## config.mk

```make
export PLATFORM = asap7
export DESIGN_NAME = boolean_decoder_flat
export DESIGN_NICKNAME = d
export VERILOG_FILES = /design/src/rtl/boolean_decoder_if.sv /design/src/rtl/boolean_decoder.sv /design/src/flat_wrapper.sv
export SDC_FILE = /design/constraint.sdc
export NUM_CORES = 1
export LEC_CHECK = 0
export BUFFER_PORTS_ARGS = -buffer_cell BUFx2_ASAP7_75t_R
export CAP_MARGIN = 20
export CORE_MARGIN = 1.5
export CORE_UTILIZATION = 45
export CORNER = WC
export CTS_CLUSTER_DIAMETER = 20
export DETAILED_ROUTE_END_ITERATION = 8
export GPL_TIMING_DRIVEN = 0
export PLACE_DENSITY_LB_ADDON = 0.05
export SLEW_MARGIN = 30
export SYNTH_ARGS = -nofsm -noshare
export SYNTH_HDL_FRONTEND = slang
export SYNTH_SLANG_ARGS = --single-unit
export TNS_END_PERCENT = 20
```

## constraint.sdc

```tcl
# times in ps, capacitances in fF
create_clock -name clk -period 410 [get_ports clk]
set_input_delay 61.5 -clock clk [delete_from_list [all_inputs] [get_ports clk]]
set_output_delay 61.5 -clock clk [all_outputs]
set_load 3 [all_outputs]
```

## src/rtl/boolean_decoder_if.sv

```systemverilog
// Bundles the decoder's control handshake and the operand/result bus of the attached boolean unit.
// The master modport is the decoder side; the slave modport is the requester/boolean-unit side.
interface boolean_decoder_if #(
  parameter int WIDTH = 3
);
  logic             start;
  logic             busy;
  logic             done;
  logic [3:0]       alufn_out;
  logic             err;
  logic [WIDTH-1:0] bu_a;
  logic [WIDTH-1:0] bu_b;
  logic [WIDTH-1:0] bu_result;

  modport master (
    input  start,
    input  bu_result,
    output busy,
    output done,
    output alufn_out,
    output err,
    output bu_a,
    output bu_b
  );

  modport slave (
    output start,
    output bu_result,
    input  busy,
    input  done,
    input  alufn_out,
    input  err,
    input  bu_a,
    input  bu_b
  );
endinterface

```

## src/rtl/boolean_decoder.sv

```systemverilog
// Purpose: walks ab=00,01,10,11 through a boolean unit and rebuilds its 4-bit alufn truth table.
// Latency: done pulses in the cycle beginning 4*SETTLE edges after the start-capturing edge.
// Backpressure: none; start is only honoured in IDLE and is dropped (not queued) while busy or in DONE.
module boolean_decoder #(
  parameter int WIDTH  = 3,
  parameter int SETTLE = 1
) (
  input  logic                clk,
  input  logic                rst_n,
  boolean_decoder_if.master   bd
);

  localparam int              CW   = $clog2(SETTLE) + 1;
  localparam logic [CW-1:0]   LAST = CW'(SETTLE - 1);

  typedef enum logic [1:0] {
    IDLE  = 2'd0,
    DRIVE = 2'd1,
    DONE  = 2'd2
  } state_t;

  state_t        state;
  logic [1:0]    idx;
  logic [CW-1:0] settle_cnt;
  logic [3:0]    work_code;
  logic          work_err;

  logic [3:0]    code_next;
  logic [1:0]    idx_next;
  logic          mixed;

  // A sample is faulty when the result lanes disagree; with WIDTH=1 they never can.
  always_comb begin
    mixed          = !((&bd.bu_result) || !(|bd.bu_result));
    code_next      = work_code;
    code_next[idx] = bd.bu_result[0];
    idx_next       = idx + 2'd1;
  end

  always_ff @(posedge clk or negedge rst_n) begin
    if (!rst_n) begin
      state        <= IDLE;
      idx          <= 2'd0;
      settle_cnt   <= '0;
      work_code    <= 4'd0;
      work_err     <= 1'b0;
      bd.bu_a      <= '0;
      bd.bu_b      <= '0;
      bd.busy      <= 1'b0;
      bd.done      <= 1'b0;
      bd.alufn_out <= 4'd0;
      bd.err       <= 1'b0;
    end else begin
      case (state)
        IDLE: begin
          bd.done <= 1'b0;
          if (bd.start) begin
            state      <= DRIVE;
            idx        <= 2'd0;
            settle_cnt <= '0;
            work_code  <= 4'd0;
            work_err   <= 1'b0;
            bd.bu_a    <= '0;
            bd.bu_b    <= '0;
            bd.busy    <= 1'b1;
          end
        end

        DRIVE: begin
          if (settle_cnt == LAST) begin
            settle_cnt <= '0;
            work_code  <= code_next;
            work_err   <= work_err | mixed;
            if (idx == 2'd3) begin
              // Results are published on the edge entering DONE and held until the next DONE.
              state        <= DONE;
              bd.done      <= 1'b1;
              bd.busy      <= 1'b0;
              bd.bu_a      <= '0;
              bd.bu_b      <= '0;
              bd.alufn_out <= code_next;
              bd.err       <= work_err | mixed;
            end else begin
              idx     <= idx_next;
              bd.bu_a <= {WIDTH{idx_next[1]}};
              bd.bu_b <= {WIDTH{idx_next[0]}};
            end
          end else begin
            settle_cnt <= settle_cnt + 1'b1;
          end
        end

        DONE: begin
          state   <= IDLE;
          bd.done <= 1'b0;
          idx     <= 2'd0;
        end

        default: begin
          state   <= IDLE;
          bd.done <= 1'b0;
          bd.busy <= 1'b0;
        end
      endcase
    end
  end

endmodule
```

## src/flat_wrapper.sv

```systemverilog
// flat-port wrapper written by rule: the top's interface ports become plain ports
module boolean_decoder_flat 
#(
  parameter int WIDTH  = 3,
  parameter int SETTLE = 1
)
  (clk, rst_n, bd_start, bd_bu_result, bd_busy, bd_done, bd_alufn_out, bd_err, bd_bu_a, bd_bu_b);
  boolean_decoder_if #(.WIDTH(WIDTH)) bd_i ();
  input  logic clk;
  input  logic rst_n;
  input wire logic [$bits(bd_i.start)-1:0] bd_start;
  input wire logic [$bits(bd_i.bu_result)-1:0] bd_bu_result;
  output wire logic [$bits(bd_i.busy)-1:0] bd_busy;
  output wire logic [$bits(bd_i.done)-1:0] bd_done;
  output wire logic [$bits(bd_i.alufn_out)-1:0] bd_alufn_out;
  output wire logic [$bits(bd_i.err)-1:0] bd_err;
  output wire logic [$bits(bd_i.bu_a)-1:0] bd_bu_a;
  output wire logic [$bits(bd_i.bu_b)-1:0] bd_bu_b;
  assign bd_i.start = bd_start;
  assign bd_i.bu_result = bd_bu_result;
  assign bd_busy = bd_i.busy;
  assign bd_done = bd_i.done;
  assign bd_alufn_out = bd_i.alufn_out;
  assign bd_err = bd_i.err;
  assign bd_bu_a = bd_i.bu_a;
  assign bd_bu_b = bd_i.bu_b;
  boolean_decoder #(.WIDTH(WIDTH), .SETTLE(SETTLE)) u_core (.clk(clk), .rst_n(rst_n), .bd(bd_i));
endmodule
```

==> results.toml, run 1 <==
[cells_and_area]
drive_gt1_share_pct = 37.9
final_cell_area_um2 = 16.5
area_delta_synth_final_pct = 28.1
num_antenna_cells = 0
final_nets = 139
fillerInstances = 167

[route]
routed-wl-m3_um = 116
vias_per_cell = 5.38
wl_m4_um = 18
firstDrtPassIters = 2
m2Wirelength_um = 79
final_antenna_net_count = 0
wl_um = 221
drt_iter0_markers = 15
drt-wirelength-per-cell_um = 1.30
vias = 914
drcViolationCount = 0

[floorplan]
fp-row-count = 19
start_util_pct = 47.5
dieArea_um2 = 69.7
ios = 19
fp.dieH_um = 8.35
core_area_um2 = 27.1
die_w_um = 8.35

[global_route]
overflow = 0
grt_pass1_wl_um = 369
grt_pass1_vias = 908
grt_max_degree = 18
grtUsageTotal_pct = 4.13

[clocking]
cts_tree = "done"
path_clk_slew_ps = 50
htreeDepth = 1
cts.repair.resized = 0
cts.root.buffer_cell = "BUFx2"
cts-hold-fix-buffers = 1
postCtsSetupRepairBufs = 0
clock_tree.buffer_depth = 2
clkLatencyLatePin_ps = 67
cts-buffers-inserted = 3
clock-sinks = 17

[sta]
hold_viol_final = 0
timing.fmax_ghz = 2.71
worst_pin_slew_ps = 114
min_period_ps = 369
rsz0062_at_grt = "false"
slew_viol_final = 0
relSlewSlack_pct = 64.4
finalCritPeriodShare_pct = 90.0
skew_ps = 7.54
setup_viol = 0
fin_setup_tns_ps = 0

[run_status]
outcome = "completed"

[placed_design]
port_buffers = 18
hpwl_um = 174
place_area_um2 = 16.0
gp_congestion = 0.473

[setup_path]
crit_path_start_kind = "register"
critPathKind = "reg2reg"
cp_max_fo = 8
endpoint_kind = "register"
crit_required_ps = 452
crit_arrival_ps = 411

[synthesis]
ys_types = 20
ys_seq_area_share_pct = 50.0
syn_inst = 93
synth_area_um2 = 12.9
yosysTopAreaCellShare_pct = 50.0
synth_area_leaders = "DFFASRHQNx1 (50%), BUFx2 (7.4%), AO32x1 (7.2%)"
synth_warnings = 1
synth_area_leader_cell = "DFFASRHQNx1"
synth-seq-cells = 17
avgSynthCellArea_um2 = 0.139

[power_and_ir_drop]
p_clk_share_pct = 10.8
pwr-share-comb_pct = 59.2
p_switching_mw = 0.0934
ir_worst_vdd_uv = 7380
seq_power_share_pct = 30.0
cellLeakagePower_nw = 146
netSwitchingFraction_pct = 38.6
power_density_mw_per_mm2 = 14600
p_int_mw = 0.148

[flow_run]
cap_violations = 0

[worst_hold_path]
hold_path_class = "in2async"
-- sequential cells by signal, indices dropped and copies added (netlist names) --
register / cells
u_core.bd.alufn_out: 4
u_core.work_code: 3
u_core.idx: 2
u_core.state: 2
u_core.bd.bu_a: 1
u_core.bd.bu_b: 1
u_core.bd.busy: 1
u_core.bd.done: 1
u_core.bd.err: 1
u_core.work_err: 1
-- per-layer routing --
metal,share of wire (%),vias up,GRT usage (%)
M7,0,-,0
M6,0,0,0
M5,2.7,0,1.33
M4,8.1,11,1.85
M3,52,47,8.87
M2,36,503,7.95
M1,-,353,-
-- layout by cell type, fill, tap and decap left out, drive strengths merged --
cell type	instances
AO32	8
AOI22	1
DFFASRHQN	17
AND3	3
AO21	6
INV	18
XOR2	1
AOI21	1
OAI21	3
AND2	2
NAND2	6
OAI22	1
NOR2	2
OR3	1
BUF	38
TIEHI	17
OR2	1
OA21	6
-- worst max-delay path: stages, from the launching register on --
cell and delay (ps):
DFFASRHQNx1 131, INVx1 69, NAND2x1 47, OAI21x1 28, AO32x1 42, BUFx2 28
-- cells in the mapped netlist (all sizes together) --
master / instances
AND2: 2
AND3: 3
AO21: 6
AO32: 8
AOI21: 1
AOI22: 1
BUF: 15
DFFASRHQN: 17
INV: 18
NAND2: 6
NOR2: 2
OA21: 6
OAI21: 3
OAI22: 1
OR2: 1
OR3: 1
TIEHI: 1
XOR2: 1
-- layout make-up --
type,instances,area (µm²),area share [%]
Tap cell,38,1.11,6.71
Multi-Input combinational cell,42,4.32,26.1
Sequential cell,17,6.44,39.0
Tie cell,17,0.744,4.51
Buffer,15,1.24,7.51
Clock buffer,4,0.423,2.56
Timing Repair Buffer,19,1.39,8.39
Inverter,18,0.846,5.12
-- through the flow --
| step | power [mW] | cells | util, % | setup slack, ps | hold slack (ps) |
|---|---|---|---|---|---|
| after floorplan | 0.190 | 109 | - | 70.4 | 33.3 |
| after detailed placement | 0.218 | 165 | 59.0 | 48.4 | 84.7 |
| final | 0.242 | 170 | 60.8 | 41.0 | 20.5 |
| after global routing | 0.252 | 170 | 60.8 | 27.0 | 22.2 |
| after CTS | 0.244 | 170 | 60.8 | 41.9 | 21.6 |
| after global placement | 0.216 | 165 | 59.0 | 50.8 | 83.5 |
-- cells by family after synthesis --
logic type,synth area share (%)
flops,50.0
other cells,0.339
xor+xnor,1.24
buf+inv,16.2
simple gates,10.3
compound gates,21.9
-- power groups by stage --
stage	combinational [mW]	sequential, mW	clock (mW)
floorplan	0.117	0.0728	0
detailed placement	0.144	0.0738	0
global route	0.151	0.0735	0.0275
finish	0.143	0.0724	0.0262
CTS	0.145	0.0726	0.0265
global placement	0.142	0.0735	0
-- path summary, 6_finish.rpt --
kind | startpoint | end | slack, ps | depth (start not counted)
worst max-delay path | u_core.state[0] | u_core.work_code[1] | 41 | 5
worst min-delay path | rst_n | u_core.bd.done | 21 | 2
worst max register to register | u_core.state[0] | u_core.work_code[1] | 41 | 5
worst min register to register | u_core.bd.err | u_core.bd.err | 84 | 1
max in group asynchronous | rst_n | u_core.work_err | 354 | 2
min in group clk | bd_start | u_core.work_err | 47 | 3
Note: power is estimated with default switching activity, not from simulation.
==> run 2, diff against run 1 <==
- BUFFER_PORTS_ARGS: -buffer_cell BUFx2_ASAP7_75t_R -> -buffer_cell BUFx3_ASAP7_75t_R
- CORE_MARGIN: 1.5 -> 1.2
- MAX_ROUTING_LAYER: unset -> M5
==> run 2 against run 1 <==
- critical path depth stayed put
- worst setup slack worse by 1.5 ps
- via count is 1.5% lower
- total power is 0.20% lower
- count of clock-buffer cells in the layout stayed put
- worst hold slack worse by 9.1 ps
- design area is 0.79% higher
- die area is 14% lower
- combinational power is 4% higher
- first-iteration DRC count is 67% higher
- final cell count stayed put
- sequential share of layout area is 0.31 points lower
==> results.toml, run 2 (same netlist as run 1, synthesis figures left out) <==
[placed_design]
gp_congestion = 0.475
hpwl_um = 169
dp_slack_ps = 46.6
dp_cells = 165
port_buffers = 18

[cells_and_area]
final_nets = 139
fillerInstances = 176
drive_gt1_share_pct = 37.9
top_regs = "u_core.bd.alufn_out (4), u_core.work_code (3)"
area_delta_synth_final_pct = 29.1
largest_reg_flops = 4
max_flop_register = "u_core.bd.alufn_out"
num_antenna_cells = 0
fin_cells = 170
mostFrequentLayoutCells = "BUFx2 (18), BUFx3 (18), INVx1 (17), DFFASRHQNx1 (17), TIEHIx1 (17)"

[route]
drt-wirelength-per-cell_um = 1.30
drt_iter0_markers = 25
firstDrtPassIters = 2
wl_um = 221
final_antenna_net_count = 0
vias_per_cell = 5.29
drcViolationCount = 0
vias = 900

[sta]
timing.fmax_ghz = 2.70
skew_ps = 6.12
slew_viol_final = 0
rsz0062_at_grt = "false"
setup_viol = 0
fin_setup_tns_ps = 0
relSlewSlack_pct = 69.2
worst_pin_slew_ps = 98.5
finalCritPeriodShare_pct = 90.4
min_period_ps = 370
layout_setup_ws_ps = 39.5
hold_viol_final = 0

[setup_path]
crit_path_start_kind = "register"
max_stage_delay_ps = 132
crit_arrival_ps = 412
slowest_stage = "DFFASRHQNx1"
cp.buffers_inverters = 2
worstPathCellList = "INVx1, NAND2x1, OAI21x1, AO32x1, BUFx2"
crit_family = "flip-flops"
endpoint_kind = "register"
crit_required_ps = 451
rrSetupSlack_ps = 40
cp_max_fo = 8
critPathKind = "reg2reg"

[global_route]
grt_pass1_vias = 842
grt_pass1_wl_um = 375
grt_max_degree = 18
grtUsageTotal_pct = 6.53
overflow = 0

[floorplan]
ios = 19
die_w_um = 7.75
start_util_pct = 47.5
fp-row-count = 19
dieArea_um2 = 60.1
fp.dieH_um = 7.75
core_area_um2 = 27.1

[power_and_ir_drop]
ir_worst_vdd_uv = 6910
power_density_mw_per_mm2 = 14500
cellLeakagePower_nw = 152

[clocking]
path_clk_slew_ps = 47
cts_tree = "done"
cts-buffers-inserted = 3
clock_tree.buffer_depth = 2
cts.root.buffer_cell = "BUFx2"
cts.repair.resized = 0
htreeDepth = 1
clkLatencyLatePin_ps = 66
clock-sinks = 17

[run_status]
outcome = "completed"

[flow_run]
cap_violations = 0

[worst_hold_path]
hold_path_class = "in2async"
[run 2: timing repair]
action                                 in CTS  in global routing
endpoints found under the hold margin      17                  0
hold buffers                                1                  0
setup buffers                               0                  0
[run 2: cell type report]
class	count	area, µm²	area share [%]
sequential	17	6.44	38.7
tap	38	1.11	6.66
timing repair buffer	19	1.65	9.90
tie	17	0.744	4.47
multi-input combinational	42	4.32	25.9
inverter	18	0.846	5.08
buffer	15	1.24	7.45
clock buffer	4	0.292	1.75
[run 2: path summary, 6_finish.rpt]
path / start / to / depth (start not counted)
max in group asynchronous: rst_n / u_core.idx[1] / 2
hold / removal: rst_n / u_core.bd.done / 2
hold reg to reg: u_core.bd.err / u_core.bd.err / 1
setup reg to reg: u_core.state[0] / u_core.work_code[1] / 5
setup / recovery: u_core.state[0] / u_core.work_code[1] / 5
min in group clk: bd_start / u_core.work_err / 3
[run 2: power breakdown]
group          internal (mW)  switching [mW]
Sequential            0.0631         0.00932
Combinational         0.0765          0.0724
Clock                0.00773          0.0120
[run 2: worst reg2reg max path, delay by kind of cell (launching register included)]
kind,cells,stage delay [ps]
AND/OR/NAND/NOR,1,48
flip-flops,1,132
AO/OA/AOI/OAI,2,68
buffers and inverters,2,99
[run 2: through the flow]
| step | hold WS, ps | power (mW) | area, µm² | utilization, % |
|---|---|---|---|---|
| after global placement | 72.9 | 0.221 | 16.3 | 59.9 |
| after global routing | 9.72 | 0.252 | 16.6 | 61.3 |
| after CTS | 12.3 | 0.243 | 16.6 | 61.3 |
| after floorplan | 33.3 | 0.190 | 13.6 | - |
| after detailed placement | 73.2 | 0.223 | 16.3 | 59.9 |
| final | 11.5 | 0.241 | 16.6 | 61.3 |
[run 2: metal layers]
layer  global-route usage [%]  up-vias  wire length, µm  part of all wire [%]
M1                          -      353                -                     -
M2                       10.9      488               84                    38
M3                       9.72       48              110                    50
M4                       1.75       11               18                   8.1
M5                       2.16        0                8                   3.6
M6                          -        0                0                     0
M7                          -        -                0                     0
==> run 3, diff against run 2 <==
- ABC_AREA: unset -> 1
- CORE_MARGIN: 1.2 -> unset
- CTS_BUF_LIST: unset -> BUFx8_ASAP7_75t_R
==> run 3 against run 2 <==
- combinational power shrank 3%
- core utilization decreased by 1.4 points
- largest power group unchanged
- critical path type unchanged
- worst setup slack better by 45 ps
- clock power is 63% higher
==> results.toml, run 3 <==
[route]
firstDrtPassIters = 2
wl_um = 200
vias = 847
drcViolationCount = 0
wl_m4_um = 8
vias_per_cell = 4.79
m2Wirelength_um = 84
top_layer_used = "M5"
drt_iter0_markers = 26
drt-wirelength-per-cell_um = 1.13
routed-wl-m3_um = 100
final_antenna_net_count = 0

[setup_path]
endpoint_kind = "register"
crit_path_start_kind = "register"
max_stage_delay_ps = 109
crit_required_ps = 440
crit_arrival_ps = 355
worstPathCellList = "INVx2, NOR2x2, NAND2x2, NAND2x1, OAI21x1"
slowest_stage = "DFFASRHQNx1"
crit_family = "simple AND/OR/NAND/NOR gates"
critPathKind = "reg2reg"
cp.buffers_inverters = 1
cp_max_fo = 9

[sta]
relSlewSlack_pct = 69.5
finalCritPeriodShare_pct = 79.3
holdWs_ps = 22.9
worst_pin_slew_ps = 97.7
slew_viol_final = 0
min_period_ps = 325
timing.fmax_ghz = 3.08
skew_ps = 1.64
rsz0062_at_grt = "false"
setup_viol = 0
hold_viol_final = 0
layout_setup_ws_ps = 85.0
fin_setup_tns_ps = 0

[synthesis]
synth_area_leaders = "DFFASRHQNx1 (47%), OAI21x1 (13%), NAND2x1 (11%)"
synth-xor-area-share_pct = 0
synth_common_cells = "INVx1 (19), DFFASRHQNx1 (17), NAND2x1 (17), OAI21x1 (15), AOI21x1 (7)"
yosysTopAreaCellShare_pct = 46.6
synth-seq-cells = 17
synth_ff_type = "DFFASRHQNx1"
synth_compound_area_share_pct = 21.3
synth-simple-area-share_pct = 18.0
synth_warnings = 1
ys_seq_area_share_pct = 46.6
synth_comb_area_leader = "compound AO/OA/AOI/OAI gates"
synth_area_um2 = 13.8
synth_fa_ha_area_share_pct = 0
ys_types = 18
avgSynthCellArea_um2 = 0.140
synth.most_common_cell = "INVx1"
ys_async_sr_fraction_pct = 100
synth_area_leader_cell = "DFFASRHQNx1"
syn_inst = 99

[power_and_ir_drop]
cellLeakagePower_nw = 167
pwr-share-comb_pct = 58.6
p_clk_share_pct = 13.0
seq_power_share_pct = 28.4
p_switching_mw = 0.107
ir_worst_vdd_uv = 9620
power_density_mw_per_mm2 = 13900
p_int_mw = 0.140
netSwitchingFraction_pct = 43.2

[placed_design]
dp_slack_ps = 83.8
gp_congestion = 0.526
hpwl_um = 164
port_buffers = 17

[cells_and_area]
top_regs = "u_core.bd.alufn_out (4), u_core.work_code (3)"
largest_reg_flops = 4
drive_gt1_share_pct = 28.5
max_flop_register = "u_core.bd.alufn_out"
area_delta_synth_final_pct = 28.9
final_common_cell = "INVx1"
mostFrequentLayoutCells = "INVx1 (20), NAND2x1 (17), BUFx3 (17), DFFASRHQNx1 (17), TIEHIx1 (17)"
final_core_util_pct = 59.9
num_antenna_cells = 0
final_nets = 144

[global_route]
grtUsageTotal_pct = 6.24
grt_pass1_wl_um = 352
grt_pass1_vias = 887
overflow = 0
grt_max_degree = 18

[clocking]
clock_tree.buffer_depth = 2
cts.repair.resized = 0
path_clk_slew_ps = 20
postCtsSetupRepairBufs = 0
cts-buffers-inserted = 3
cts.root.buffer_cell = "BUFx8"
clkLatencyLatePin_ps = 62
clock-sinks = 17
cts_tree = "done"
cts-hold-fix-buffers = 0
htreeDepth = 1

[floorplan]
fp-row-count = 20
dieArea_um2 = 56.9
core_area_um2 = 29.7
start_util_pct = 46.5
ios = 19
die_w_um = 7.54
fp.dieH_um = 7.54

[flow_run]
cap_violations = 0

[run_status]
outcome = "completed"

[worst_hold_path]
hold_path_class = "in2async"
==> run 3: path summary, 6_finish.rpt <==
kind / cells after the start / endpoint / startpoint / slack, ps
setup / recovery: 5 / u_core.bd.alufn_out[2] / u_core.state[1] / 85
hold / removal: 2 / u_core.bd.alufn_out[3] / rst_n / 23
setup reg to reg: 5 / u_core.bd.alufn_out[2] / u_core.state[1] / 85
hold reg to reg: 3 / u_core.bd.err / u_core.bd.err / 99
max in group asynchronous: 2 / u_core.bd.bu_b[1] / rst_n / 363
min in group clk: 3 / u_core.state[0] / bd_start / 42
==> run 3: power by group through the flow <==
stage / combinational (mW) / sequential (mW) / clock (mW)
after floorplan: 0.117 / 0.0701 / 0
after global placement: 0.145 / 0.0706 / 0
after detailed placement: 0.146 / 0.0710 / 0
after CTS: 0.147 / 0.0702 / 0.0324
after global routing: 0.152 / 0.0710 / 0.0337
final: 0.145 / 0.0701 / 0.0321
==> run 3: routing by layer <==
metal  global-route usage, %  up-vias
M7                         -        -
M6                         -        0
M5                      2.35        0
M4                      1.29       13
M3                      9.45       25
M2                      10.4      458
M1                         -      351
==> run 3: per-stage QoR <==
stage          power [mW]  cell area, µm²  instances
6_report            0.247            17.8        177
5_1_grt             0.257            17.8        177
4_1_cts             0.249            17.7        176
3_5_place_dp        0.217            17.2        172
3_3_place_gp        0.216            17.2        172
2_1_floorplan       0.187            14.5        115
==> run 3: cells by family after synthesis <==
kind of cell / after synthesis
other: 1
AND/OR/NAND/NOR: 25
flip-flops: 17
buffers and inverters: 30
AO/OA/AOI/OAI: 26
==> run 3: final cells by class <==
| type | instances | area, µm² |
|---|---|---|
| inverters | 22 | 1.05 |
| well taps | 40 | 1.17 |
| multi-input cells | 51 | 5.44 |
| plain buffers | 8 | 0.846 |
| clock inverters | 1 | 0.0437 |
| flip-flops and latches | 17 | 6.44 |
| repair buffers | 18 | 1.56 |
| clock buffers | 3 | 0.525 |
| tie cells | 17 | 0.744 |
| fillers | 178 | 11.9 |
